This run uses the ASAP7 PDK with modified .lib files. The gates' delay, capacitance and power values were changed, so the results differ from those of the original ASAP7. The other PDK files (.lef, .gds, wire RC) are unchanged.

`src/rtl/rv_pkg.sv`:
```
`default_nettype none
// +----------------------------------------------------------------------+
// | rv : shared RISC-V front-end types and instruction-length decode     |
// | Revision: 1.0                                                        |
// +----------------------------------------------------------------------+
package rv;

  typedef logic [15:0] rv_parcel_t;

  typedef enum logic [2:0] {
    SIZE_16   = 3'd0,
    SIZE_32   = 3'd1,
    SIZE_48   = 3'd2,
    SIZE_64   = 3'd3,
    SIZE_VAR  = 3'd4,
    SIZE_RSVD = 3'd5
  } rv_inst_size_t;

  typedef enum logic [0:0] {
    RV_ALIGNER_RUN  = 1'b0,
    RV_ALIGNER_HALT = 1'b1
  } rv_aligner_state_t;

  localparam int unsigned RV_ALIGNER_DEPTH = 4;

  // Standard RISC-V length encoding taken from the first parcel only.
  function automatic rv_inst_size_t rv_get_inst_size(input rv_parcel_t hdr);
    rv_inst_size_t size;
    if (hdr[1:0] != 2'b11)           size = SIZE_16;
    else if (hdr[4:2] != 3'b111)     size = SIZE_32;
    else if (hdr[5] == 1'b0)         size = SIZE_48;
    else if (hdr[6] == 1'b0)         size = SIZE_64;
    else if (hdr[14:12] != 3'b111)   size = SIZE_VAR;
    else                             size = SIZE_RSVD;
    return size;
  endfunction

endpackage
`default_nettype wire

```
`src/rtl/rv_parcel_buffer.sv`:
```
`default_nettype none
// +----------------------------------------------------------------------+
// | rv_parcel_buffer : 4-entry 16-bit parcel shift buffer                |
// | Pops 0/1/2 from the head and appends 0/1/2 in the same cycle.        |
// | Revision: 1.0                                                        |
// +----------------------------------------------------------------------+
module rv_parcel_buffer
  import rv::*;
(
  input  logic       clk,
  input  logic       rst,
  input  logic       clear,
  input  logic [1:0] push_cnt,
  input  rv_parcel_t push_p0,
  input  rv_parcel_t push_p1,
  input  logic [1:0] pop_cnt,
  output rv_parcel_t p0,
  output rv_parcel_t p1,
  output logic [2:0] count
);

  rv_parcel_t r_parcels [RV_ALIGNER_DEPTH];
  rv_parcel_t w_next    [RV_ALIGNER_DEPTH];
  logic [2:0] w_src     [RV_ALIGNER_DEPTH];
  logic [2:0] r_count;
  logic [2:0] w_rem;
  logic [2:0] w_next_count;

  // Survivors shift down by pop_cnt; new parcels land right after them.
  always_comb begin
    w_rem        = r_count - {1'b0, pop_cnt};
    w_next_count = w_rem + {1'b0, push_cnt};
    for (int i = 0; i < RV_ALIGNER_DEPTH; i++) begin
      w_src[i]  = 3'(i) + {1'b0, pop_cnt};
      w_next[i] = r_parcels[i];
      if (3'(i) < w_rem)
        w_next[i] = r_parcels[w_src[i][1:0]];
      else if ((3'(i) == w_rem) && (push_cnt != 2'd0))
        w_next[i] = push_p0;
      else if ((3'(i) == (w_rem + 3'd1)) && (push_cnt == 2'd2))
        w_next[i] = push_p1;
    end
  end

  always_ff @(posedge clk) begin
    if (rst || clear) begin
      r_count <= 3'd0;
      for (int i = 0; i < RV_ALIGNER_DEPTH; i++) r_parcels[i] <= '0;
    end else begin
      r_count <= w_next_count;
      for (int i = 0; i < RV_ALIGNER_DEPTH; i++) r_parcels[i] <= w_next[i];
    end
  end

  assign p0    = r_parcels[0];
  assign p1    = r_parcels[1];
  assign count = r_count;

endmodule
`default_nettype wire

```
`src/rtl/rv_inst_aligner.sv`:
```
`default_nettype none
// +----------------------------------------------------------------------+
// | rv_inst_aligner : fetch-word to instruction aligner                  |
// | Splits fetch words into parcels and emits one 16/32-bit instruction. |
// | Revision: 1.0                                                        |
// +----------------------------------------------------------------------+
module rv_inst_aligner
  import rv::*;
#(
  parameter logic [31:0] RESET_PC = 32'h0
) (
  input  logic        clk,
  input  logic        rst,
  input  logic        flush,
  input  logic        fetch_valid,
  output logic        fetch_ready,
  input  logic [31:0] fetch_data,
  input  logic [31:0] fetch_pc,
  input  logic        fetch_offset,
  output logic        inst_valid,
  input  logic        inst_ready,
  output logic [31:0] inst_data,
  output logic [31:0] inst_pc,
  output logic        inst_compressed,
  output logic        inst_illegal
);

  rv_aligner_state_t r_state;
  rv_aligner_state_t w_state_next;
  rv_parcel_t        w_p0;
  rv_parcel_t        w_p1;
  logic [2:0]        w_count;
  rv_inst_size_t     w_size;
  logic              w_is16;
  logic              w_is32;
  logic              w_bad_len;
  logic              w_fire_in;
  logic              w_fire_out;
  logic [1:0]        w_pop_cnt;
  logic [1:0]        w_push_cnt;
  rv_parcel_t        w_push_p0;
  rv_parcel_t        w_push_p1;
  logic [2:0]        w_rem;
  logic [31:0]       r_head_pc;

  rv_parcel_buffer u_buf (
    .clk      (clk),
    .rst      (rst),
    .clear    (flush),
    .push_cnt (w_push_cnt),
    .push_p0  (w_push_p0),
    .push_p1  (w_push_p1),
    .pop_cnt  (w_pop_cnt),
    .p0       (w_p0),
    .p1       (w_p1),
    .count    (w_count)
  );

  assign w_size    = rv_get_inst_size(w_p0);
  assign w_is16    = (w_size == SIZE_16);
  assign w_is32    = (w_size == SIZE_32);
  assign w_bad_len = !w_is16 && !w_is32;

  // State register
  always_ff @(posedge clk) begin
    if (rst) r_state <= RV_ALIGNER_RUN;
    else     r_state <= w_state_next;
  end

  // Next-state logic
  always_comb begin
    w_state_next = r_state;
    if (flush)
      w_state_next = RV_ALIGNER_RUN;
    else if (w_fire_out && w_bad_len)
      w_state_next = RV_ALIGNER_HALT;
  end

  // Output logic; everything on the decode side comes from registers.
  always_comb begin
    fetch_ready     = !rst && !flush && (r_state == RV_ALIGNER_RUN) && (w_count <= 3'd2);
    inst_valid      = (r_state == RV_ALIGNER_RUN) &&
                      (w_is32 ? (w_count >= 3'd2) : (w_count >= 3'd1));
    inst_data       = w_is32 ? {w_p1, w_p0} : {16'h0, w_p0};
    inst_pc         = r_head_pc;
    inst_compressed = inst_valid && w_is16;
    inst_illegal    = inst_valid && w_bad_len;
  end

  assign w_fire_in  = fetch_valid && fetch_ready;
  assign w_fire_out = inst_valid && inst_ready && !flush && !rst;

  // Illegal headers are never popped so they stay visible while halted.
  always_comb begin
    w_pop_cnt = 2'd0;
    if (w_fire_out && w_is16) w_pop_cnt = 2'd1;
    if (w_fire_out && w_is32) w_pop_cnt = 2'd2;
  end

  always_comb begin
    w_push_cnt = 2'd0;
    if (w_fire_in) w_push_cnt = fetch_offset ? 2'd1 : 2'd2;
    w_push_p0  = fetch_offset ? fetch_data[31:16] : fetch_data[15:0];
    w_push_p1  = fetch_data[31:16];
  end

  assign w_rem = w_count - {1'b0, w_pop_cnt};

  // An empty buffer re-seeds the PC from the fetch address.
  always_ff @(posedge clk) begin
    if (rst)
      r_head_pc <= RESET_PC;
    else if (flush)
      r_head_pc <= r_head_pc;
    else if (w_fire_in && (w_rem == 3'd0))
      r_head_pc <= fetch_pc + (fetch_offset ? 32'd2 : 32'd0);
    else
      r_head_pc <= r_head_pc + {29'd0, w_pop_cnt, 1'b0};
  end

endmodule
`default_nettype wire

```
`config.mk`:
```
export PLATFORM = asap7
export DESIGN_NAME = rv_inst_aligner
export DESIGN_NICKNAME = d
export VERILOG_FILES = /design/src/rtl/rv_pkg.sv /design/src/rtl/rv_parcel_buffer.sv /design/src/rtl/rv_inst_aligner.sv
export SDC_FILE = /design/constraint.sdc
export NUM_CORES = 1
export LEC_CHECK = 0
export BC_NLDM_LIB_FILES = /design/modified/asap7sc7p5t_AO_RVT_FF_nldm_211120.lib /design/modified/asap7sc7p5t_INVBUF_RVT_FF_nldm_220122.lib /design/modified/asap7sc7p5t_OA_RVT_FF_nldm_211120.lib /design/modified/asap7sc7p5t_SIMPLE_RVT_FF_nldm_211120.lib /design/modified/asap7sc7p5t_SEQ_RVT_FF_nldm_220123.lib
export BUFFER_PORTS_ARGS = -buffer_cell BUFx2_ASAP7_75t_R
export CORE_ASPECT_RATIO = 0.9
export CORE_MARGIN = 2
export CORE_UTILIZATION = 60
export CORNER = BC
export CTS_CLUSTER_SIZE = 16
export DETAILED_ROUTE_END_ITERATION = 8
export GPL_ROUTABILITY_DRIVEN = 0
export HOLD_SLACK_MARGIN = 12.0
export PLACE_DENSITY = 0.81
export SYNTH_ARGS = -nofsm -noshare
export SYNTH_HDL_FRONTEND = slang
export SYNTH_HIERARCHICAL = 1
export SYNTH_MINIMUM_KEEP_SIZE = 0
export SYNTH_SLANG_ARGS = --single-unit
```
`constraint.sdc`:
```
# times in ps, capacitances in fF
create_clock -name clk -period 660 [get_ports clk]
set_clock_uncertainty 10 [all_clocks]
set_input_delay 99 -clock clk [delete_from_list [all_inputs] [get_ports clk]]
set_output_delay 99 -clock clk [all_outputs]
set_load 1 [all_outputs]
```
`asap7_excerpts/config.mk`:
```
# Some lines of asap7/config.mk
# A value set with ?= is a default, which the design's own settings replace.
export DONT_USE_CELLS          = *x1p*_ASAP7* *xp*_ASAP7*
export DONT_USE_CELLS          += SDF* ICG*
export PLACE_DENSITY ?= 0.60
export MIN_ROUTING_LAYER       ?= M2
export MIN_CLK_ROUTING_LAYER   ?= M4
export MAX_ROUTING_LAYER       ?= M7
```
`asap7_excerpts/tech.lef`:
```
# Some lines of asap7/lef/asap7_tech_1x_201209.lef
LAYER M2
  TYPE ROUTING ;
  DIRECTION HORIZONTAL ;
  WIDTH 0.018 ;
  PITCH 0.045 0.036 ;
END M2
LAYER M3
  TYPE ROUTING ;
  DIRECTION VERTICAL ;
  PITCH 0.036 ;
  WIDTH 0.018 ;
END M3
LAYER M4
  TYPE ROUTING ;
  DIRECTION HORIZONTAL ;
  PITCH 0.048 ;
  WIDTH 0.024 ;
END M4
LAYER M5
  TYPE ROUTING ;
  DIRECTION VERTICAL ;
  PITCH 0.048 ;
  WIDTH 0.024 ;
END M5
LAYER M6
  TYPE ROUTING ;
  DIRECTION HORIZONTAL ;
  PITCH 0.064 ;
  WIDTH 0.032 ;
END M6
LAYER M7
  TYPE ROUTING ;
  DIRECTION VERTICAL ;
  PITCH 0.064 ;
  WIDTH 0.032 ;
  TYPE ROUTING ;
  DIRECTION VERTICAL ;
END M7
# Some lines of asap7/lef/asap7sc7p5t_28_R_1x_220121a.lef
SITE asap7sc7p5t
  CLASS CORE ;
  SIZE 0.054 BY 0.270 ;
END asap7sc7p5t
```
`asap7_excerpts/setRC.tcl`:
```
# Some lines of asap7/setRC.tcl
# kohm/um and fF/um, for estimates until the routed wires are extracted.
set_layer_rc -layer M2 -resistance 4.62311E-02 -capacitance 1.84542E-01
set_layer_rc -layer M3 -resistance 3.63251E-02 -capacitance 1.53955E-01
set_layer_rc -layer M4 -resistance 2.03083E-02 -capacitance 1.89434E-01
set_layer_rc -layer M5 -resistance 1.93005E-02 -capacitance 1.71593E-01
set_layer_rc -layer M6 -resistance 1.18619E-02 -capacitance 1.76146E-01
set_layer_rc -layer M7 -resistance 1.25311E-02 -capacitance 1.47030E-01
set_wire_rc -signal -resistance 3.23151E-02 -capacitance 1.73323E-01
set_wire_rc -clock -resistance 5.13971E-02 -capacitance 1.44549E-01
```
`asap7_excerpts/modified/cells.lib`:
```
/* Modified .lib (not the original ASAP7 values) */
/* Excerpt of the modified library that the flow read. It holds, for a selection of cell families,
   the type with the most total area after synthesis of run 1. It also covers part of the worst
   setup path after synthesis of run 1. Delay tables are given for some arcs of that path, cut to
   the rows and columns near its slews and loads. Where several tables fit an arc's edges, the
   slowest sets its delay; tables that set no delay on this path are left out. Further tables are
   examples, with their first few index points only. All files have the units and conditions of the
   first. Everything else is left out. */
/* /design/modified/asap7sc7p5t_AO_RVT_FF_nldm_211120.lib (modified) */
library (asap7sc7p5t_AO_RVT_FF_nldm_211120) {
  delay_model : table_lookup;
  capacitive_load_unit (1,ff);
  leakage_power_unit : "1pW";
  time_unit : "1ps";
  voltage_unit : "1V";
  nom_voltage : 0.77;
  lu_table_template (delay_template_7x7_x1) {
    variable_1 : input_net_transition;
    variable_2 : total_output_net_capacitance;
  }
  cell (AO21x1_ASAP7_75t_R) {
    area : 0.08748;
    leakage_power () {
      value : 100.058;
    }
    pin (Y) {
      direction : output;
      function : "(A1 * A2) + (B)";
      max_capacitance : 46.08;
    }
    pin (A1) {
      direction : input;
      capacitance : 0.644808;
      rise_capacitance : 0.644808;
      fall_capacitance : 0.636061;
    }
    pin (A2) {
      direction : input;
      capacitance : 0.65954;
      rise_capacitance : 0.65954;
      fall_capacitance : 0.659361;
    }
    pin (B) {
      direction : input;
      capacitance : 0.659842;
      rise_capacitance : 0.651891;
      fall_capacitance : 0.659842;
    }
  }
  cell (AO32x1_ASAP7_75t_R) {
    area : 0.11664;
    pin (Y) {
      direction : output;
      function : "(A1 * A2 * A3) + (B1 * B2)";
      max_capacitance : 46.08;
      timing () {
        related_pin : "B1";
        timing_sense : positive_unate;
        timing_type : combinational;
        when : "(A1 * A2 * !A3 * B2)";
        cell_fall (delay_template_7x7_x1) {
          index_1 ("10, 20, 40");
          index_2 ("0.72, 1.44");
          values ( \
            "23.692, 26.3759", \
            "27.0634, 29.7441", \
            "33.2313, 35.9095" \
          );
        }
      }
    }
    pin (A1) {
      direction : input;
      capacitance : 0.57817;
      rise_capacitance : 0.573074;
      fall_capacitance : 0.57817;
    }
    pin (A2) {
      direction : input;
      capacitance : 0.488526;
      rise_capacitance : 0.488526;
      fall_capacitance : 0.485044;
    }
    pin (A3) {
      direction : input;
      capacitance : 0.538146;
      rise_capacitance : 0.538146;
      fall_capacitance : 0.534385;
    }
    pin (B1) {
      direction : input;
      capacitance : 0.505345;
      rise_capacitance : 0.504565;
      fall_capacitance : 0.505345;
    }
    pin (B2) {
      direction : input;
      capacitance : 0.460813;
      rise_capacitance : 0.460813;
      fall_capacitance : 0.455473;
    }
  }
}
/* /design/modified/asap7sc7p5t_INVBUF_RVT_FF_nldm_220122.lib (modified) */
library (asap7sc7p5t_INVBUF_RVT_FF_nldm_211120) {
  lu_table_template (delay_template_7x7_x1) {
    variable_1 : input_net_transition;
    variable_2 : total_output_net_capacitance;
  }
  cell (BUFx2_ASAP7_75t_R) {
    area : 0.0729;
    leakage_power () {
      value : 107.853;
    }
    pin (Y) {
      direction : output;
      function : "A";
      max_capacitance : 92.16;
      timing () {
        related_pin : "A";
        timing_sense : positive_unate;
        timing_type : combinational;
        cell_fall (delay_template_7x7_x1) {
          index_1 ("5, 10");
          index_2 ("2.88, 5.76, 11.52");
          values ( \
            "19.0387, 23.6936, 32.1629", \
            "21.039, 25.6582, 34.1249" \
          );
        }
      }
    }
    pin (A) {
      direction : input;
      capacitance : 0.617435;
      rise_capacitance : 0.617435;
      fall_capacitance : 0.617075;
    }
  }
  cell (INVx1_ASAP7_75t_R) {
    area : 0.04374;
    leakage_power () {
      value : 67.1894;
    }
    pin (Y) {
      direction : output;
      function : "!A";
      max_capacitance : 46.08;
      timing () {
        related_pin : "A";
        timing_sense : negative_unate;
        timing_type : combinational;
        cell_rise (delay_template_7x7_x1) {
          index_1 ("5, 10, 20");
          index_2 ("0.72, 1.44, 2.88");
          values ( \
            "4.22141, 5.82654, 8.96965", \
            "5.42272, 7.19338, 10.3223", \
            "7.1228, 9.47477, 13.1809" \
          );
        }
      }
    }
    pin (A) {
      direction : input;
      capacitance : 0.847808;
      rise_capacitance : 0.847761;
      fall_capacitance : 0.847808;
    }
  }
}
/* /design/modified/asap7sc7p5t_OA_RVT_FF_nldm_211120.lib (modified) */
library (asap7sc7p5t_OA_RVT_FF_nldm_211120) {
  lu_table_template (delay_template_7x7_x1) {
    variable_1 : input_net_transition;
    variable_2 : total_output_net_capacitance;
  }
  power_lut_template (power_template_7x7_x1) {
    variable_1 : input_transition_time;
    variable_2 : total_output_net_capacitance;
  }
  cell (OA211x2_ASAP7_75t_R) {
    area : 0.11664;
    leakage_power () {
      value : 140.634;
    }
    pin (Y) {
      direction : output;
      function : "(A1 * B * C) + (A2 * B * C)";
      max_capacitance : 92.16;
      timing () {
        related_pin : "B";
        timing_sense : positive_unate;
        timing_type : combinational;
        when : "(A1 * !A2 * C)";
        cell_rise (delay_template_7x7_x1) {
          index_1 ("10, 20");
          index_2 ("1.44, 2.88");
          values ( \
            "24.7855, 28.1755", \
            "27.305, 30.6955" \
          );
        }
      }
      internal_power () {
        related_pin : "C";
        when : "(!A1 * A2 * B)";
        rise_power (power_template_7x7_x1) {
          index_1 ("5, 10");
          index_2 ("1.44, 2.88");
          values ( \
            "0.331363, 0.340026", \
            "0.32829, 0.33666" \
          );
        }
      }
    }
    pin (A1) {
      direction : input;
      capacitance : 0.573636;
      rise_capacitance : 0.568837;
      fall_capacitance : 0.573636;
    }
    pin (A2) {
      direction : input;
      capacitance : 0.604644;
      rise_capacitance : 0.604271;
      fall_capacitance : 0.604644;
    }
    pin (B) {
      direction : input;
      capacitance : 0.463238;
      rise_capacitance : 0.463238;
      fall_capacitance : 0.456108;
    }
    pin (C) {
      direction : input;
      capacitance : 0.474097;
      rise_capacitance : 0.474097;
      fall_capacitance : 0.465491;
    }
  }
}
/* /design/modified/asap7sc7p5t_SIMPLE_RVT_FF_nldm_211120.lib (modified) */
library (asap7sc7p5t_SIMPLE_RVT_FF_nldm_250407) {
  lu_table_template (delay_template_7x7) {
    variable_1 : input_net_transition;
    variable_2 : total_output_net_capacitance;
  }
  power_lut_template (power_template_7x7) {
    variable_1 : input_transition_time;
    variable_2 : total_output_net_capacitance;
  }
  cell (AND2x2_ASAP7_75t_R) {
    area : 0.08748;
    cell_leakage_power : 148.051;
    leakage_power () {
      value : 148.051;
    }
    pin (Y) {
      direction : output;
      function : "(A * B)";
      max_capacitance : 92.16;
    }
    pin (A) {
      direction : input;
      capacitance : 0.63339;
      rise_capacitance : 0.63339;
      fall_capacitance : 0.620744;
    }
    pin (B) {
      direction : input;
      capacitance : 0.646252;
      rise_capacitance : 0.645276;
      fall_capacitance : 0.646252;
    }
  }
  cell (AND4x1_ASAP7_75t_R) {
    area : 0.10206;
    pin (Y) {
      direction : output;
      function : "(A * B * C * D)";
      max_capacitance : 46.08;
      timing () {
        related_pin : "B";
        timing_sense : positive_unate;
        timing_type : combinational;
        cell_rise (delay_template_7x7) {
          index_1 ("40, 80, 160");
          index_2 ("2.88, 5.76");
          values ( \
            "25.3212, 31.6533", \
            "28.8384, 35.1745", \
            "34.1055, 40.5097" \
          );
        }
      }
    }
    pin (A) {
      direction : input;
      capacitance : 0.736501;
      rise_capacitance : 0.735155;
      fall_capacitance : 0.736501;
    }
    pin (B) {
      direction : input;
      capacitance : 0.687522;
      rise_capacitance : 0.687522;
      fall_capacitance : 0.675714;
    }
    pin (C) {
      direction : input;
      capacitance : 0.685564;
      rise_capacitance : 0.685564;
      fall_capacitance : 0.672708;
    }
    pin (D) {
      direction : input;
      capacitance : 0.705663;
      rise_capacitance : 0.705663;
      fall_capacitance : 0.69199;
    }
  }
  cell (FAx1_ASAP7_75t_R) {
    area : 0.20412;
    cell_leakage_power : 202.148;
    leakage_power () {
      value : 202.148;
    }
    pin (CON) {
      direction : output;
      function : "(!A * !B) + (!A * !CI) + (!B * !CI)";
      max_capacitance : 46.08;
      timing () {
        related_pin : "CI";
        timing_sense : negative_unate;
        timing_type : combinational;
        when : "(!A * B)";
        cell_rise (delay_template_7x7) {
          index_1 ("10, 20");
          index_2 ("1.44, 2.88");
          values ( \
            "23.5094, 33.0414", \
            "27.3396, 36.8815" \
          );
        }
      }
    }
    pin (SN) {
      direction : output;
      function : "(A * B * !CI) + (A * !B * CI) + (!A * B * CI) + (!A * !B * !CI)";
      max_capacitance : 46.08;
    }
    pin (A) {
      direction : input;
      capacitance : 2.08415;
      rise_capacitance : 2.08415;
      fall_capacitance : 2.08223;
    }
    pin (B) {
      direction : input;
      capacitance : 2.28682;
      rise_capacitance : 2.28348;
      fall_capacitance : 2.28682;
    }
    pin (CI) {
      direction : input;
      capacitance : 1.68432;
      rise_capacitance : 1.68202;
      fall_capacitance : 1.68432;
    }
  }
  cell (NAND2x1_ASAP7_75t_R) {
    area : 0.08748;
    cell_leakage_power : 142.394;
    leakage_power () {
      value : 142.394;
    }
    pin (Y) {
      direction : output;
      function : "(!A) + (!B)";
      max_capacitance : 46.08;
      timing () {
        related_pin : "B";
        timing_sense : negative_unate;
        timing_type : combinational;
        cell_fall (delay_template_7x7) {
          index_1 ("20, 40");
          index_2 ("0.72, 1.44, 2.88");
          values ( \
            "6.24697, 8.2657, 11.4738", \
            "7.4815, 10.1907, 14.4341" \
          );
        }
      }
      internal_power () {
        related_pin : "B";
        rise_power (power_template_7x7) {
          index_1 ("5, 10, 20");
          index_2 ("0.72, 1.44, 2.88");
          values ( \
            "0.367769, 0.40209, 0.433493", \
            "0.335427, 0.365204, 0.399839", \
            "0.323993, 0.341807, 0.365705" \
          );
        }
      }
    }
    pin (A) {
      direction : input;
      capacitance : 1.48899;
      rise_capacitance : 1.48899;
      fall_capacitance : 1.44253;
    }
    pin (B) {
      direction : input;
      capacitance : 1.49116;
      rise_capacitance : 1.48894;
      fall_capacitance : 1.49116;
    }
  }
  cell (NOR2x1_ASAP7_75t_R) {
    area : 0.08748;
    cell_leakage_power : 96.7918;
    leakage_power () {
      value : 96.7918;
    }
    pin (Y) {
      direction : output;
      function : "(!A * !B)";
      max_capacitance : 46.08;
      timing () {
        related_pin : "B";
        timing_sense : negative_unate;
        timing_type : combinational;
        cell_rise (delay_template_7x7) {
          index_1 ("10, 20, 40");
          index_2 ("2.88, 5.76, 11.52");
          values ( \
            "17.7492, 27.7408, 47.524", \
            "21.9337, 31.9748, 51.7972", \
            "28.0557, 40.3207, 60.4553" \
          );
        }
      }
    }
    pin (A) {
      direction : input;
      capacitance : 1.12212;
      rise_capacitance : 1.08433;
      fall_capacitance : 1.12212;
    }
    pin (B) {
      direction : input;
      capacitance : 1.13732;
      rise_capacitance : 1.13732;
      fall_capacitance : 1.1353;
    }
  }
  cell (OR3x1_ASAP7_75t_R) {
    area : 0.08748;
    cell_leakage_power : 75.719;
    leakage_power () {
      value : 75.719;
    }
    pin (Y) {
      direction : output;
      function : "(A) + (B) + (C)";
      max_capacitance : 46.08;
      timing () {
        related_pin : "A";
        timing_sense : positive_unate;
        timing_type : combinational;
        cell_rise (delay_template_7x7) {
          index_1 ("5, 10, 20");
          index_2 ("0.72, 1.44");
          values ( \
            "10.9841, 13.2727", \
            "12.5314, 14.8229", \
            "14.645, 16.9695" \
          );
        }
      }
    }
    pin (A) {
      direction : input;
      capacitance : 0.679843;
      rise_capacitance : 0.679843;
      fall_capacitance : 0.678566;
    }
    pin (B) {
      direction : input;
      capacitance : 0.637714;
      rise_capacitance : 0.625518;
      fall_capacitance : 0.637714;
    }
    pin (C) {
      direction : input;
      capacitance : 0.672119;
      rise_capacitance : 0.65849;
      fall_capacitance : 0.672119;
    }
  }
  cell (XNOR2x2_ASAP7_75t_R) {
    area : 0.16038;
    cell_leakage_power : 214.567;
    leakage_power () {
      value : 214.567;
    }
    pin (Y) {
      direction : output;
      function : "(A * B) + (!A * !B)";
      max_capacitance : 92.16;
      timing () {
        related_pin : "A";
        timing_sense : non_unate;
        timing_type : combinational;
        cell_rise (delay_template_7x7) {
          index_1 ("5, 10, 20");
          index_2 ("1.44, 2.88, 5.76");
          values ( \
            "16.3809, 18.1721, 21.3881", \
            "17.2937, 19.0892, 22.3019", \
            "18.8912, 20.6844, 23.9054" \
          );
        }
      }
    }
    pin (A) {
      direction : input;
      capacitance : 1.22293;
      rise_capacitance : 1.21569;
      fall_capacitance : 1.22293;
    }
    pin (B) {
      direction : input;
      capacitance : 1.1462;
      rise_capacitance : 1.1462;
      fall_capacitance : 1.03759;
    }
  }
}
/* /design/modified/asap7sc7p5t_SEQ_RVT_FF_nldm_220123.lib (modified) */
library (asap7sc7p5t_SEQ_RVT_FF_nldm_220123) {
  lu_table_template (delay_template_7x7) {
    variable_1 : input_net_transition;
    variable_2 : total_output_net_capacitance;
  }
  power_lut_template (passive_power_template_7x1) {
    variable_1 : input_transition_time;
  }
  cell (DFFHQNx1_ASAP7_75t_R) {
    area : 0.2916;
    leakage_power () {
      value : 278.791;
    }
    pin (QN) {
      direction : output;
      function : "IQN";
      max_capacitance : 46.08;
      timing () {
        related_pin : "CLK";
        timing_sense : non_unate;
        timing_type : rising_edge;
        cell_rise (delay_template_7x7) {
          index_1 ("5, 10, 20");
          index_2 ("0.72, 1.44");
          values ( \
            "38.4806, 42.2783", \
            "40.2737, 44.026", \
            "43.1965, 46.9965" \
          );
        }
      }
    }
    pin (CLK) {
      direction : input;
      capacitance : 0.699493;
      rise_capacitance : 0.693382;
      fall_capacitance : 0.699493;
      internal_power () {
        when : "(!D * !QN)";
        fall_power (passive_power_template_7x1) {
          index_1 ("5, 10, 20");
          values ( \
            "0.729938, 0.724046, 0.718802" \
          );
        }
      }
    }
    pin (D) {
      direction : input;
      capacitance : 0.832609;
      rise_capacitance : 0.832609;
      fall_capacitance : 0.829803;
    }
    ff (IQN,IQNN) {
      clocked_on : "CLK";
      next_state : "!D";
    }
  }
}
```
(results with the modified .lib)
The excerpt's cells in the synthesized netlist of run 1
Instances and area: DFFHQNx1 (number 100, area 29.160 µm²); OA211x2 (number 96, area 11.197 µm²); NAND2x1 (number 88, area 7.698 µm²); AND2x2 (number 70, area 6.124 µm²); AO21x1 (number 70, area 6.124 µm²); NOR2x1 (number 70, area 6.124 µm²); BUFx2 (number 72, area 5.249 µm²); OR3x1 (number 59, area 5.161 µm²); INVx1 (number 115, area 5.030 µm²); XNOR2x2 (number 29, area 4.651 µm²); AND4x1 (number 35, area 3.572 µm²); AO32x1 (number 25, area 2.916 µm²); FAx1 (number 3, area 0.612 µm²); other types (22) (number 343, area 39.366 µm²); total (number 1175, area 132.984 µm²).

Cell delays on the worst setup path before layout of run 1
OpenSTA, ideal clock, no wires.

Kind: input to register. Arrival at the input port: 99.0 ps.

Arc by arc: BUFx2 (timing arc A to Y, edges fall to fall, input transition 0.0 ps, output load 8.83 fF, cell delay 26.2 ps, output arrival 125.2 ps); NOR2x1 (timing arc B to Y, edges fall to rise, input transition 30.1 ps, output load 4.80 fF, cell delay 32.5 ps, output arrival 157.7 ps); AND4x1 (timing arc B to Y, edges rise to rise, input transition 46.7 ps, output load 4.42 fF, cell delay 29.3 ps, output arrival 187.0 ps); BUFx3 (timing arc A to Y, edges rise to rise, input transition 24.0 ps, output load 6.73 fF, cell delay 26.9 ps, output arrival 213.9 ps); BUFx2 (timing arc A to Y, edges rise to rise, input transition 20.6 ps, output load 5.76 fF, cell delay 28.8 ps, output arrival 242.6 ps); NAND2x1 (timing arc B to Y, edges rise to fall, input transition 24.6 ps, output load 1.68 fF, cell delay 9.3 ps, output arrival 251.9 ps); FAx1 (timing arc CI to CON, edges fall to rise, input transition 12.2 ps, output load 2.37 fF, cell delay 30.5 ps, output arrival 282.4 ps); FAx1 (timing arc CON to SN, edges rise to fall, input transition 56.1 ps, output load 0.74 fF, cell delay 19.2 ps, output arrival 301.6 ps); BUFx3 (timing arc A to Y, edges fall to fall, input transition 27.5 ps, output load 6.24 fF, cell delay 28.6 ps, output arrival 330.2 ps); OA211x2 (timing arc C to Y, edges fall to fall, input transition 17.1 ps, output load 0.74 fF, cell delay 34.9 ps, output arrival 365.1 ps); BUFx3 (timing arc A to Y, edges fall to fall, input transition 11.2 ps, output load 4.73 fF, cell delay 21.4 ps, output arrival 386.5 ps); AO32x1 (timing arc B1 to Y, edges fall to fall, input transition 13.6 ps, output load 0.74 fF, cell delay 25.0 ps, output arrival 411.5 ps); BUFx3 (timing arc A to Y, edges fall to fall, input transition 9.7 ps, output load 5.76 fF, cell delay 22.0 ps, output arrival 433.4 ps); BUFx3 (timing arc A to Y, edges fall to fall, input transition 15.6 ps, output load 9.41 fF, cell delay 27.9 ps, output arrival 461.3 ps); NAND2x1 (timing arc B to Y, edges fall to rise, input transition 22.8 ps, output load 0.46 fF, cell delay 7.9 ps, output arrival 469.2 ps); OA211x2 (timing arc B to Y, edges rise to rise, input transition 10.3 ps, output load 0.83 fF, cell delay 23.4 ps, output arrival 492.6 ps).

Arrival time: 492.6 ps. Required time: 632.4 ps. Setup slack: 139.8 ps.

(results with the modified .lib)
==> summary.md, run 1 <==
| Metric | Value |
|---|---|
| Num CTS Buffers | 9 |
| Vias post-DR | 11991 |
| Fin crit period | ~540 ps |
| Syn_area_per_cell | 0.113 µm² |
| Initial DRC count | 436 |
| Die area | ~360 µm² |
| Top cells by area, synth | DFFHQNx1 (22%), OA211x2 (8.4%), NAND2x1 (5.8%) |
| Pwr dens | 4280 mW/mm² |
| Placed cell areas | 139 µm² |
| Gr usage total | 11.8% |
| Hold Crit Class | reg2reg |
| Worst endpoint required time | 703 ps |
| Final hold violations | 0 |
| Share of the synthesized area in the top cell type | 21.9% |
| Worst slew margin | roughly a third |
| Worst-path fanout max | 80 |
| Global-route wire length before repair | 5.48 mm |
| CTS H-tree lvls | 3 |
| Half-perimeter wire length after placement | about 2.5 mm |
| Max Slew Vio Count | 0 |
| DRC Markers | 0 |
| Distinct cells, synth | 35 |
| Worst-skew pair later-pin latency | 68 ps |
| WL M4 | 628 µm |
| Synthesized flop and latch total | 100 |
| Share of cells above drive strength 1 | between 30% and 40% |
| Crit path kind | in2reg |
| Status | finished clean |
| Area leader, netlist | DFFHQNx1 |
| Antenna Nets Post-Route | 0 |
| Top sig layer | M6 |
| CP startpoint | rst |
| Netlist Area Pre-Place | 133 µm² |
| TNS Setup | 0 ps |
| WL/cell | 2.71 µm |
| Fmax | 1.87 GHz |
| Core Region | 215 µm² |
| Wl on M2 | approximately 1.2 mm |
| Post-route design area | 141 µm² |
| Critical R2R Launch | u_buf/r_parcels[0][4] |
| Drt total wl | 3.64 mm |
| Worst Min Path Start | inst_pc[1] |
| Rows | 51 |
| Syn nets | 1248 |
| Port-buffer cells | between 100 and 150 |
| IO Pins | 138 |
| Die height | 18.1 µm |
| Peak VDD IR | 2.23 mV |
| Final #Nets | 1310 |
| Asr flop ratio synth | 0% |
| Post-synth top cells | INVx1 (115), DFFHQNx1 (100), OA211x2 (96), NAND2x1 (88), BUFx2 (72) |
| DR vias/cell | 8.92 |
| Vias in the first global route | 10408 |
| WHS | about 44 ps |
| CTS clk-pin slew, worst paths | 35 ps |
| Largest net degree at the start of global routing | 81 |
| CTS tree | built |
| Root Buffer | BUFx4 |
| Max-cap violation count | 0 |
| Cells after Synth | roughly 1200 |
| M3 wire len | ~1.7 mm |
| Post-CTS Hold Buffers | 0 |
| Starting Density | 61.9% |
| Clock Tree Buf Depth | 2 |
| # fillers | roughly 1200 |
| Ys Warns | 33 |
| Tightest Pin Transition | 217 ps |
| RSZ-0062 raised after global routing | no |
| Top_reg_cell synth | DFFHQNx1 |
| Final setup vio count | 0 |
| Pre-antenna DRT Iters | 4 |
| Total setup buffers inserted after CTS | 0 |
| CP Launch Type | input pin |
| Clk sinks | 100 |
| Crit. End Element | flop |
| CP arrival | between 500 and 600 ps |
| Die X | 19.7 µm |
| N_diodes | 0 |
| Most common cell in the netlist | INVx1 |
| Final worst path period share | 81.1% |
| Seq/Total Area, Yosys | 21.9% |
| Grt ovf | 0 |
| Cells resized by post-CTS repair | 0 |
| LEAKAGE | 147 nW |
| Area growth from synthesis to layout | 6.29% |
power by group:
| group | total, mW | internal [mW] | switching, mW |
|---|---|---|---|
| clock network | 0.217 | 0.109 | 0.109 |
| registers | 0.246 | 0.237 | 0.00907 |
| logic | 0.142 | 0.0795 | 0.0623 |
| total | 0.605 | 0.425 | 0.180 |
state kept, by name, summed over array words and instances (netlist names):
signal	count
u_buf/r_parcels	64
u_buf/count	3
inst_pc	32
r_state	1
per-stage QoR:
| stage | cells | setup WS (ps) | power [mW] | util, % |
|---|---|---|---|---|
| after CTS | 1344 | 150 | 0.602 | 65.8 |
| after global routing | 1344 | 126 | 0.615 | 65.8 |
| after global placement | 1328 | 80.7 | 0.394 | 64.8 |
| after detailed placement | 1328 | 77.0 | 0.395 | 64.8 |
| after floorplan | 1175 | 140 | 0.364 | - |
| final | 1344 | 125 | 0.605 | 65.8 |
cells in the final DEF (no fill, tap or decap), drive strengths merged, types with 37 or more instances in the layout:
cell / instances
BUF: 167
INV: 118
DFFHQN: 100
OA211: 96
NAND2: 88
NOR2: 71
AND2: 70
AO21: 70
OR3: 59
AND3: 58
OA21: 44
OR4: 37
per-layer routing:
| metal | global-route usage [%] | vias up |
|---|---|---|
| M1 | - | 4403 |
| M2 | 27.9 | 6293 |
| M3 | 22.7 | 1159 |
| M4 | 4.33 | 132 |
| M5 | 2.22 | 4 |
| M6 | 0 | 0 |
| M7 | 0 | - |
worst paths after layout:
check        slack [ps]  depth (start not counted)                endpoint
max                 125                         10  u_buf/r_parcels[1][14]
min                  44                          2              inst_pc[1]
max reg2reg         126                         10  u_buf/r_parcels[1][14]
min reg2reg          44                          2              inst_pc[1]
cell families after synthesis:
logic type	count (synthesis)	share of synthesized area, %
adder cells (fa/ha/maj)	3	0.460
XOR/XNOR	46	5.55
AO/OA/AOI/OAI	330	28.9
buffers and inverters	218	10.1
flip-flops	100	21.9
AND/OR/NAND/NOR	478	33.0
critical path, stage by stage:
cell and delay (ps):
BUFx2 32, OR2x2 32, OR5x1 49, INVx3 9, BUFx6f 41, BUFx3 98, AND2x2 47, AO221x1 34
AO222x2 22, OA211x2 23
area by class of cell:
| cell class | instances | area [µm²] | share of cell area, % |
|---|---|---|---|
| Clock buffer | 13 | 1.79 | 1.27 |
| Tap cell | 102 | 2.97 | 2.10 |
| Timing Repair Buffer | 154 | 11.6 | 8.24 |
| Sequential cell | 100 | 29.2 | 20.6 |
| Multi-Input combinational cell | 857 | 90.4 | 64.0 |
| Clock inverter | 3 | 0.321 | 0.227 |
| Inverter | 115 | 5.06 | 3.58 |
Power figures use the tool's default switching activity.
==> run 2: changes to the inputs <==
==> constraint.sdc (replaced) <==
# times in ps, capacitances in fF
create_clock -name clk -period 526 [get_ports clk]
set_clock_uncertainty 10 [all_clocks]
set_input_delay 78.9 -clock clk [delete_from_list [all_inputs] [get_ports clk]]
set_output_delay 78.9 -clock clk [all_outputs]
set_load 1 [all_outputs]
(results with the modified .lib)
==> summary.md, run 2 (same netlist as run 1, synthesis figures left out) <==
| Metric | Value |
|---|---|
| Max-cap violation count | 0 (unchanged) |
| Vias post-DR | 12156 (+1.4%) |
| Final hold violations | 0 (unchanged) |
| CTS tree | built |
| Status | finished clean |
| Root Buffer | BUFx4 |
| IO Pins | 138 (unchanged) |
| Drt total wl | 3.71 mm (+2.0%) |
| Half-perimeter wire length after placement | 2.55 mm (+2.1%) |
| Vias in the first global route | 10550 (+1.4%) |
| CP Launch Type | flop |
| Clk sinks | 100 (unchanged) |
| Starting Density | 61.9% (unchanged) |
| N_diodes | 0 (unchanged) |
| Placed insts | 1342 (+1.1%) |
| Final setup vio count | 0 (unchanged) |
| Total setup buffers inserted after CTS | 0 (unchanged) |
| Hold Crit Class | in2reg |
| Max Slew Vio Count | 0 (unchanged) |
| Gr usage total | 12.0% (+0.19 points) |
| Area growth from synthesis to layout | 7.03% |
| Worst endpoint required time | 581 ps (-123 ps) |
| LEAKAGE | 148 nW (+1.1%) |
| Global-route wire length before repair | 5.58 mm (+1.8%) |
| Final WS setup | 53.3 ps (-71.2 ps) |
| Antenna Nets Post-Route | 0 (unchanged) |
| Share of cells above drive strength 1 | 38.8% (+0.69 points) |
| DRC Markers | 0 (unchanged) |
| Grt ovf | 0 (unchanged) |
| Hold Path Stages | 2 (unchanged) |
| Die X | 19.7 µm (unchanged) |
| Crit path kind | reg2reg |
| Initial DRC count | 390 (-11%) |
| Tightest Pin Transition | 242 ps (+24.7 ps) |
| Commonest non-fill, non-tap cell in the layout | BUFx2 |
| Largest net degree at the start of global routing | 83 (+2.5%) |
| Peak VDD IR | 2.86 mV (+28%) |
| Port-buffer cells | 137 (unchanged) |
| Fin cells | 1358 (+1.0%) |
| Pre-antenna DRT Iters | 6 (+2) |
| CP arrival | 527 ps (-51 ps) |
| Clock Tree Buf Depth | 2 (unchanged) |
| DR vias/cell | 8.95 (+0.33%) |
| RSZ-0062 raised after global routing | no |
| Final #Nets | 1324 (+1.1%) |
| Final worst path period share | 89.9% |
| Worst-skew pair later-pin latency | 68 ps (about the same) |
| Worst reg2reg path depth | 11 (+1) |
| Biggest register | u_buf/r_parcels |
| CTS H-tree lvls | 3 (unchanged) |
| Most frequent cells in the layout | BUFx2 (137), INVx1 (114), DFFHQNx1 (100) |
| Fin crit period | 473 ps |
| Cells resized by post-CTS repair | 0 (unchanged) |
| Num CTS Buffers | 9 (unchanged) |
| WL/cell | 2.73 µm (+0.90%) |
| Worst-path fanout max | 82 (+2.5%) |
| Pre-CTS setup slack | 37.5 ps (-39.5 ps) |
| Fmax | 2.12 GHz |
| Post-CTS Hold Buffers | 0 (unchanged) |
| Die height | 18.1 µm (unchanged) |
| CTS clk-pin slew, worst paths | 36 ps (+2 ps) |
| Die area | 357 µm² (unchanged) |
| Pwr dens | 5080 mW/mm² (+19%) |
| Worst slew margin | 24.5% (-7.7 points) |
| Rows | 51 (unchanged) |
| TNS Setup | 0 ps (unchanged) |
| Core Region | 215 µm² (unchanged) |
| Crit. End Element | flop |
| Largest register FFs | 64 (unchanged) |
## run 2: cell count changes in the layout (fill, tap and decap cells not counted), sizes merged
cell | before | now
BUF | 167 | 179
INV | 118 | 120
## run 2: through the flow
| step | total power, mW | utilization, % | cell area, µm² | hold WS, ps |
|---|---|---|---|---|
| CTS | 0.721 | 66.2 | 142 | 23.3 |
| global placement | 0.497 | 65.4 | 141 | 41.7 |
| finish | 0.723 | 66.2 | 142 | 25.1 |
| floorplan | 0.456 | - | 133 | 40.6 |
| detailed placement | 0.497 | 65.4 | 141 | 42.3 |
| global route | 0.736 | 66.2 | 142 | 21.5 |
## run 2: worst max-delay path, cell delays in order (launching register included)
cell      delay (ps)
DFFHQNx1          60
INVx1             22
AND3x1            19
OR5x1             46
INVx3             18
BUFx6f            36
XOR2x2            57
BUFx6f            28
NOR2x1            12
AO221x1           28
AO222x2           31
OA211x2           27
## run 2: layout make-up
type	instances	area (µm²)
inverter	115	5.06
multi-input combinational	857	90.4
timing repair buffer	168	13.0
tap	102	2.97
sequential	100	29.2
fill	1236	72.6
clock inverter	5	0.539
clock buffer	11	1.21
## run 2: metal layers
layer | wire (µm) | up-vias | GRT usage, %
M5 | 131 | 0 | 2.26
M2 | 1230 | 6319 | 28.2
M7 | 0 | - | 0
M3 | 1700 | 1262 | 23.1
M4 | 655 | 144 | 4.50
M1 | - | 4431 | -
M6 | 0 | 0 | 0
## run 2: power by group
group          internal, mW  total, mW  switching [mW]
Combinational         0.101      0.180          0.0786
Sequential            0.297      0.308          0.0113
Clock                0.0949      0.234           0.139
Total                 0.493      0.723           0.229
## run 2: final timing paths
kind	start	to	slack, ps
worst min register to register	inst_pc[1]	inst_pc[1]	44
worst max register to register	u_buf/r_parcels[0][4]	u_buf/r_parcels[1][11]	53
worst min-delay path	fetch_pc[0]	inst_pc[0]	25
worst max-delay path	u_buf/r_parcels[0][4]	u_buf/r_parcels[1][11]	53
==> run 3: changes to the inputs <==
--- a/config.mk
+++ b/config.mk
@@ -9,13 +9,13 @@
 export BUFFER_PORTS_ARGS = -buffer_cell BUFx2_ASAP7_75t_R
 export CORE_ASPECT_RATIO = 0.9
 export CORE_MARGIN = 2
-export CORE_UTILIZATION = 60
+export CORE_UTILIZATION = 64
 export CORNER = BC
 export CTS_CLUSTER_SIZE = 16
 export DETAILED_ROUTE_END_ITERATION = 8
 export GPL_ROUTABILITY_DRIVEN = 0
 export HOLD_SLACK_MARGIN = 12.0
-export PLACE_DENSITY = 0.81
+export PLACE_DENSITY = 0.86
 export SYNTH_ARGS = -nofsm -noshare
 export SYNTH_HDL_FRONTEND = slang
 export SYNTH_HIERARCHICAL = 1
==> constraint.sdc (replaced) <==
# times in ps, capacitances in fF
create_clock -name clk -period 590 [get_ports clk]
set_clock_uncertainty 10 [all_clocks]
set_input_delay 88.5 -clock clk [delete_from_list [all_inputs] [get_ports clk]]
set_output_delay 88.5 -clock clk [all_outputs]
set_load 1 [all_outputs]
(results with the modified .lib)
==> summary.md, run 3 (same netlist as run 1, synthesis figures left out) <==
| Metric | Value |
|---|---|
| Status | finished clean |
| IO Pins | 138 (unchanged) |
| Worst slew margin | 40.5% (+16 points) |
| Cells resized by post-CTS repair | 0 (unchanged) |
| Final worst path period share | 83.9% (-6.0 points) |
| Max-cap violation count | 0 (unchanged) |
| Critical R2R Launch | u_buf/r_parcels[0][0] |
| Half-perimeter wire length after placement | 2.51 mm (-1.7%) |
| Worst-skew pair later-pin latency | 67 ps (-2 ps) |
| Sw frac | 31.0% (-0.68 points) |
| Hold Crit Class | in2reg |
| Pre-CTS setup slack | 77.5 ps (+40.0 ps) |
| M3 wire len | 1.70 mm (+0.35%) |
| Hold Path Stages | 2 (unchanged) |
| Peak VDD IR | 1.65 mV (-42%) |
| Antenna Nets Post-Route | 0 (unchanged) |
| DRC Markers | 0 (unchanged) |
| Total setup buffers inserted after CTS | 0 (unchanged) |
| Gr usage total | 12.7% (+0.79 points) |
| Die area | 339 µm² (-4.9%) |
| Fin crit period | 495 ps (+22.2 ps) |
| Final hold violations | 0 (unchanged) |
| Crit. End Element | flop |
| Worst Hold End | inst_pc[0] |
| Area growth from synthesis to layout | 6.13% |
| Final #Nets | 1315 (-0.68%) |
| Share of power burned in registers | 43.6% (+0.9 points) |
| Largest register FFs | 64 (unchanged) |
| Drt total wl | 3.73 mm (+0.59%) |
| N_diodes | 0 (unchanged) |
| Crit Reg-Reg Endpoint | u_buf/r_parcels[1][6] |
| # fillers | 1136 (-8.1%) |
| Most frequent cells in the layout | BUFx2 (137), INVx1 (114), DFFHQNx1 (100) |
| Vias in the first global route | 10477 (-0.69%) |
| CP Launch Type | flop |
| Biggest register | u_buf/r_parcels |
| Pwr dens | 4460 mW/mm² (-12%) |
| RSZ-0062 raised after global routing | no |
| CP arrival | 540 ps (+13 ps) |
| Crit path kind | reg2reg |
| Share of cells above drive strength 1 | 38.3% (-0.44 points) |
| Final WS setup | 95.1 ps (+41.8 ps) |
| TNS Setup | 0 ps (unchanged) |
| Total power | 630 µW (-13%) |
| Clock Tree Buf Depth | 2 (unchanged) |
| Clk sinks | 100 (unchanged) |
| Tightest Pin Transition | 191 ps (-51.2 ps) |
| Design internal power | 434 µW (-12%) |
| WHS | 37.0 ps (+11.9 ps) |
| Commonest non-fill, non-tap cell in the layout | BUFx2 |
| Post-CTS Hold Buffers | 0 (unchanged) |
| Root Buffer | BUFx4 |
| Worst Min Path Start | fetch_pc[0] |
| Clock power frac | 30.9% (-1.5 points) |
| Global-route wire length before repair | 5.69 mm (+1.9%) |
| CTS tree | built |
| CTS H-tree lvls | 3 (unchanged) |
| Final setup vio count | 0 (unchanged) |
| Worst endpoint required time | 635 ps (+55 ps) |
| Placed insts | 1331 (-0.82%) |
| Grt ovf | 0 (unchanged) |
| Die X | 19.2 µm (-2.5%) |
| Net switching power | 196 µW (-15%) |
| Wl on M2 | 1.20 mm (-2.4%) |
| Num CTS Buffers | 9 (unchanged) |
| LEAKAGE | 146 nW (-1.4%) |
| WL M4 | 720 µm (+9.9%) |
| WL/cell | 2.77 µm (+1.4%) |
| Largest net degree at the start of global routing | 93 (+12%) |
| Rows | 50 (-2.0%) |
| DR vias/cell | 9.04 (+0.97%) |
| Pre-antenna DRT Iters | 5 (-1) |
| Reg-to-reg slack, setup | 95 ps (+42 ps) |
| Die height | 17.7 µm (-2.5%) |
| Vias post-DR | 12175 (+0.16%) |
| Initial DRC count | 497 (+27%) |
| Fmax | 2.02 GHz (-4.5%) |
| Fin cells | 1347 (-0.81%) |
| Starting Density | 65.1% (+3.3 points) |
| Worst reg2reg path depth | 12 (+1) |
| Max Slew Vio Count | 0 (unchanged) |
| CTS clk-pin slew, worst paths | 35 ps (about the same) |
| Port-buffer cells | 137 (unchanged) |
| Core Region | 204 µm² (-5.0%) |
| Comb power frac | 25.4% (+0.5 points) |
| Worst-path fanout max | 32 (-61%) |
## run 3: changes by cell type in the layout (fill, tap and decap cells not counted)
cell and change:
BUFx3 -4, BUFx6f -4, INVx3 +3, INVx5 -3, INVx6 -1
## run 3: metrics by stage
step	util, %	area, µm²
2_1_floorplan	-	133
5_1_grt	69.1	141
6_report	69.1	141
4_1_cts	69.1	141
3_5_place_dp	68.4	140
3_3_place_gp	68.4	140
## run 3: worst max-delay path: stages (launching register included)
cell and delay [ps]:
DFFHQNx1 58, INVx1 22, NAND2x1 16, OR5x1 51
INVx3 15, INVx1 13, FAx1 54, BUFx3 30
OA211x2 62, AO32x1 37, BUFx3 46, NAND2x1 17
OA211x2 26
## run 3: area by class of cell
class	count	area, µm²	share of cell area, %
Multi-Input combinational cell	857	90.4	64.0
Timing Repair Buffer	159	12.0	8.52
Clock buffer	12	1.24	0.878
Sequential cell	100	29.2	20.7
Inverter	115	5.06	3.58
Clock inverter	4	0.335	0.238
Tap cell	100	2.92	2.07
## run 3: how the worst max path moves through the flow
stage                                      from                endpoint  slack (ps)  cells past startpoint
after floorplan                             rst  u_buf/r_parcels[1][11]          80                     15
after global placement                    flush   u_buf/r_parcels[2][0]          83                     11
after detailed placement                  flush  u_buf/r_parcels[2][13]          77                     11
after CTS                 u_buf/r_parcels[0][0]  u_buf/r_parcels[1][15]         113                     12
after global routing      u_buf/r_parcels[0][0]   u_buf/r_parcels[1][4]          87                     12
final                     u_buf/r_parcels[0][0]   u_buf/r_parcels[1][6]          95                     12
## run 3: power groups by stage
stage / Combinational [mW] / Sequential (mW) / Clock (mW)
after floorplan: 0.124 / 0.283 / 0
after global placement: 0.158 / 0.284 / 0
after detailed placement: 0.158 / 0.284 / 0
after CTS: 0.159 / 0.274 / 0.194
after global routing: 0.165 / 0.275 / 0.200
final: 0.160 / 0.275 / 0.195
## run 3: metal layers
metal	track usage (%)	share of wire, %
M2	30.7	32
M3	24.0	46
M4	5.02	19
M5	2.40	2.9
M6	0	0.080
M7	0	0
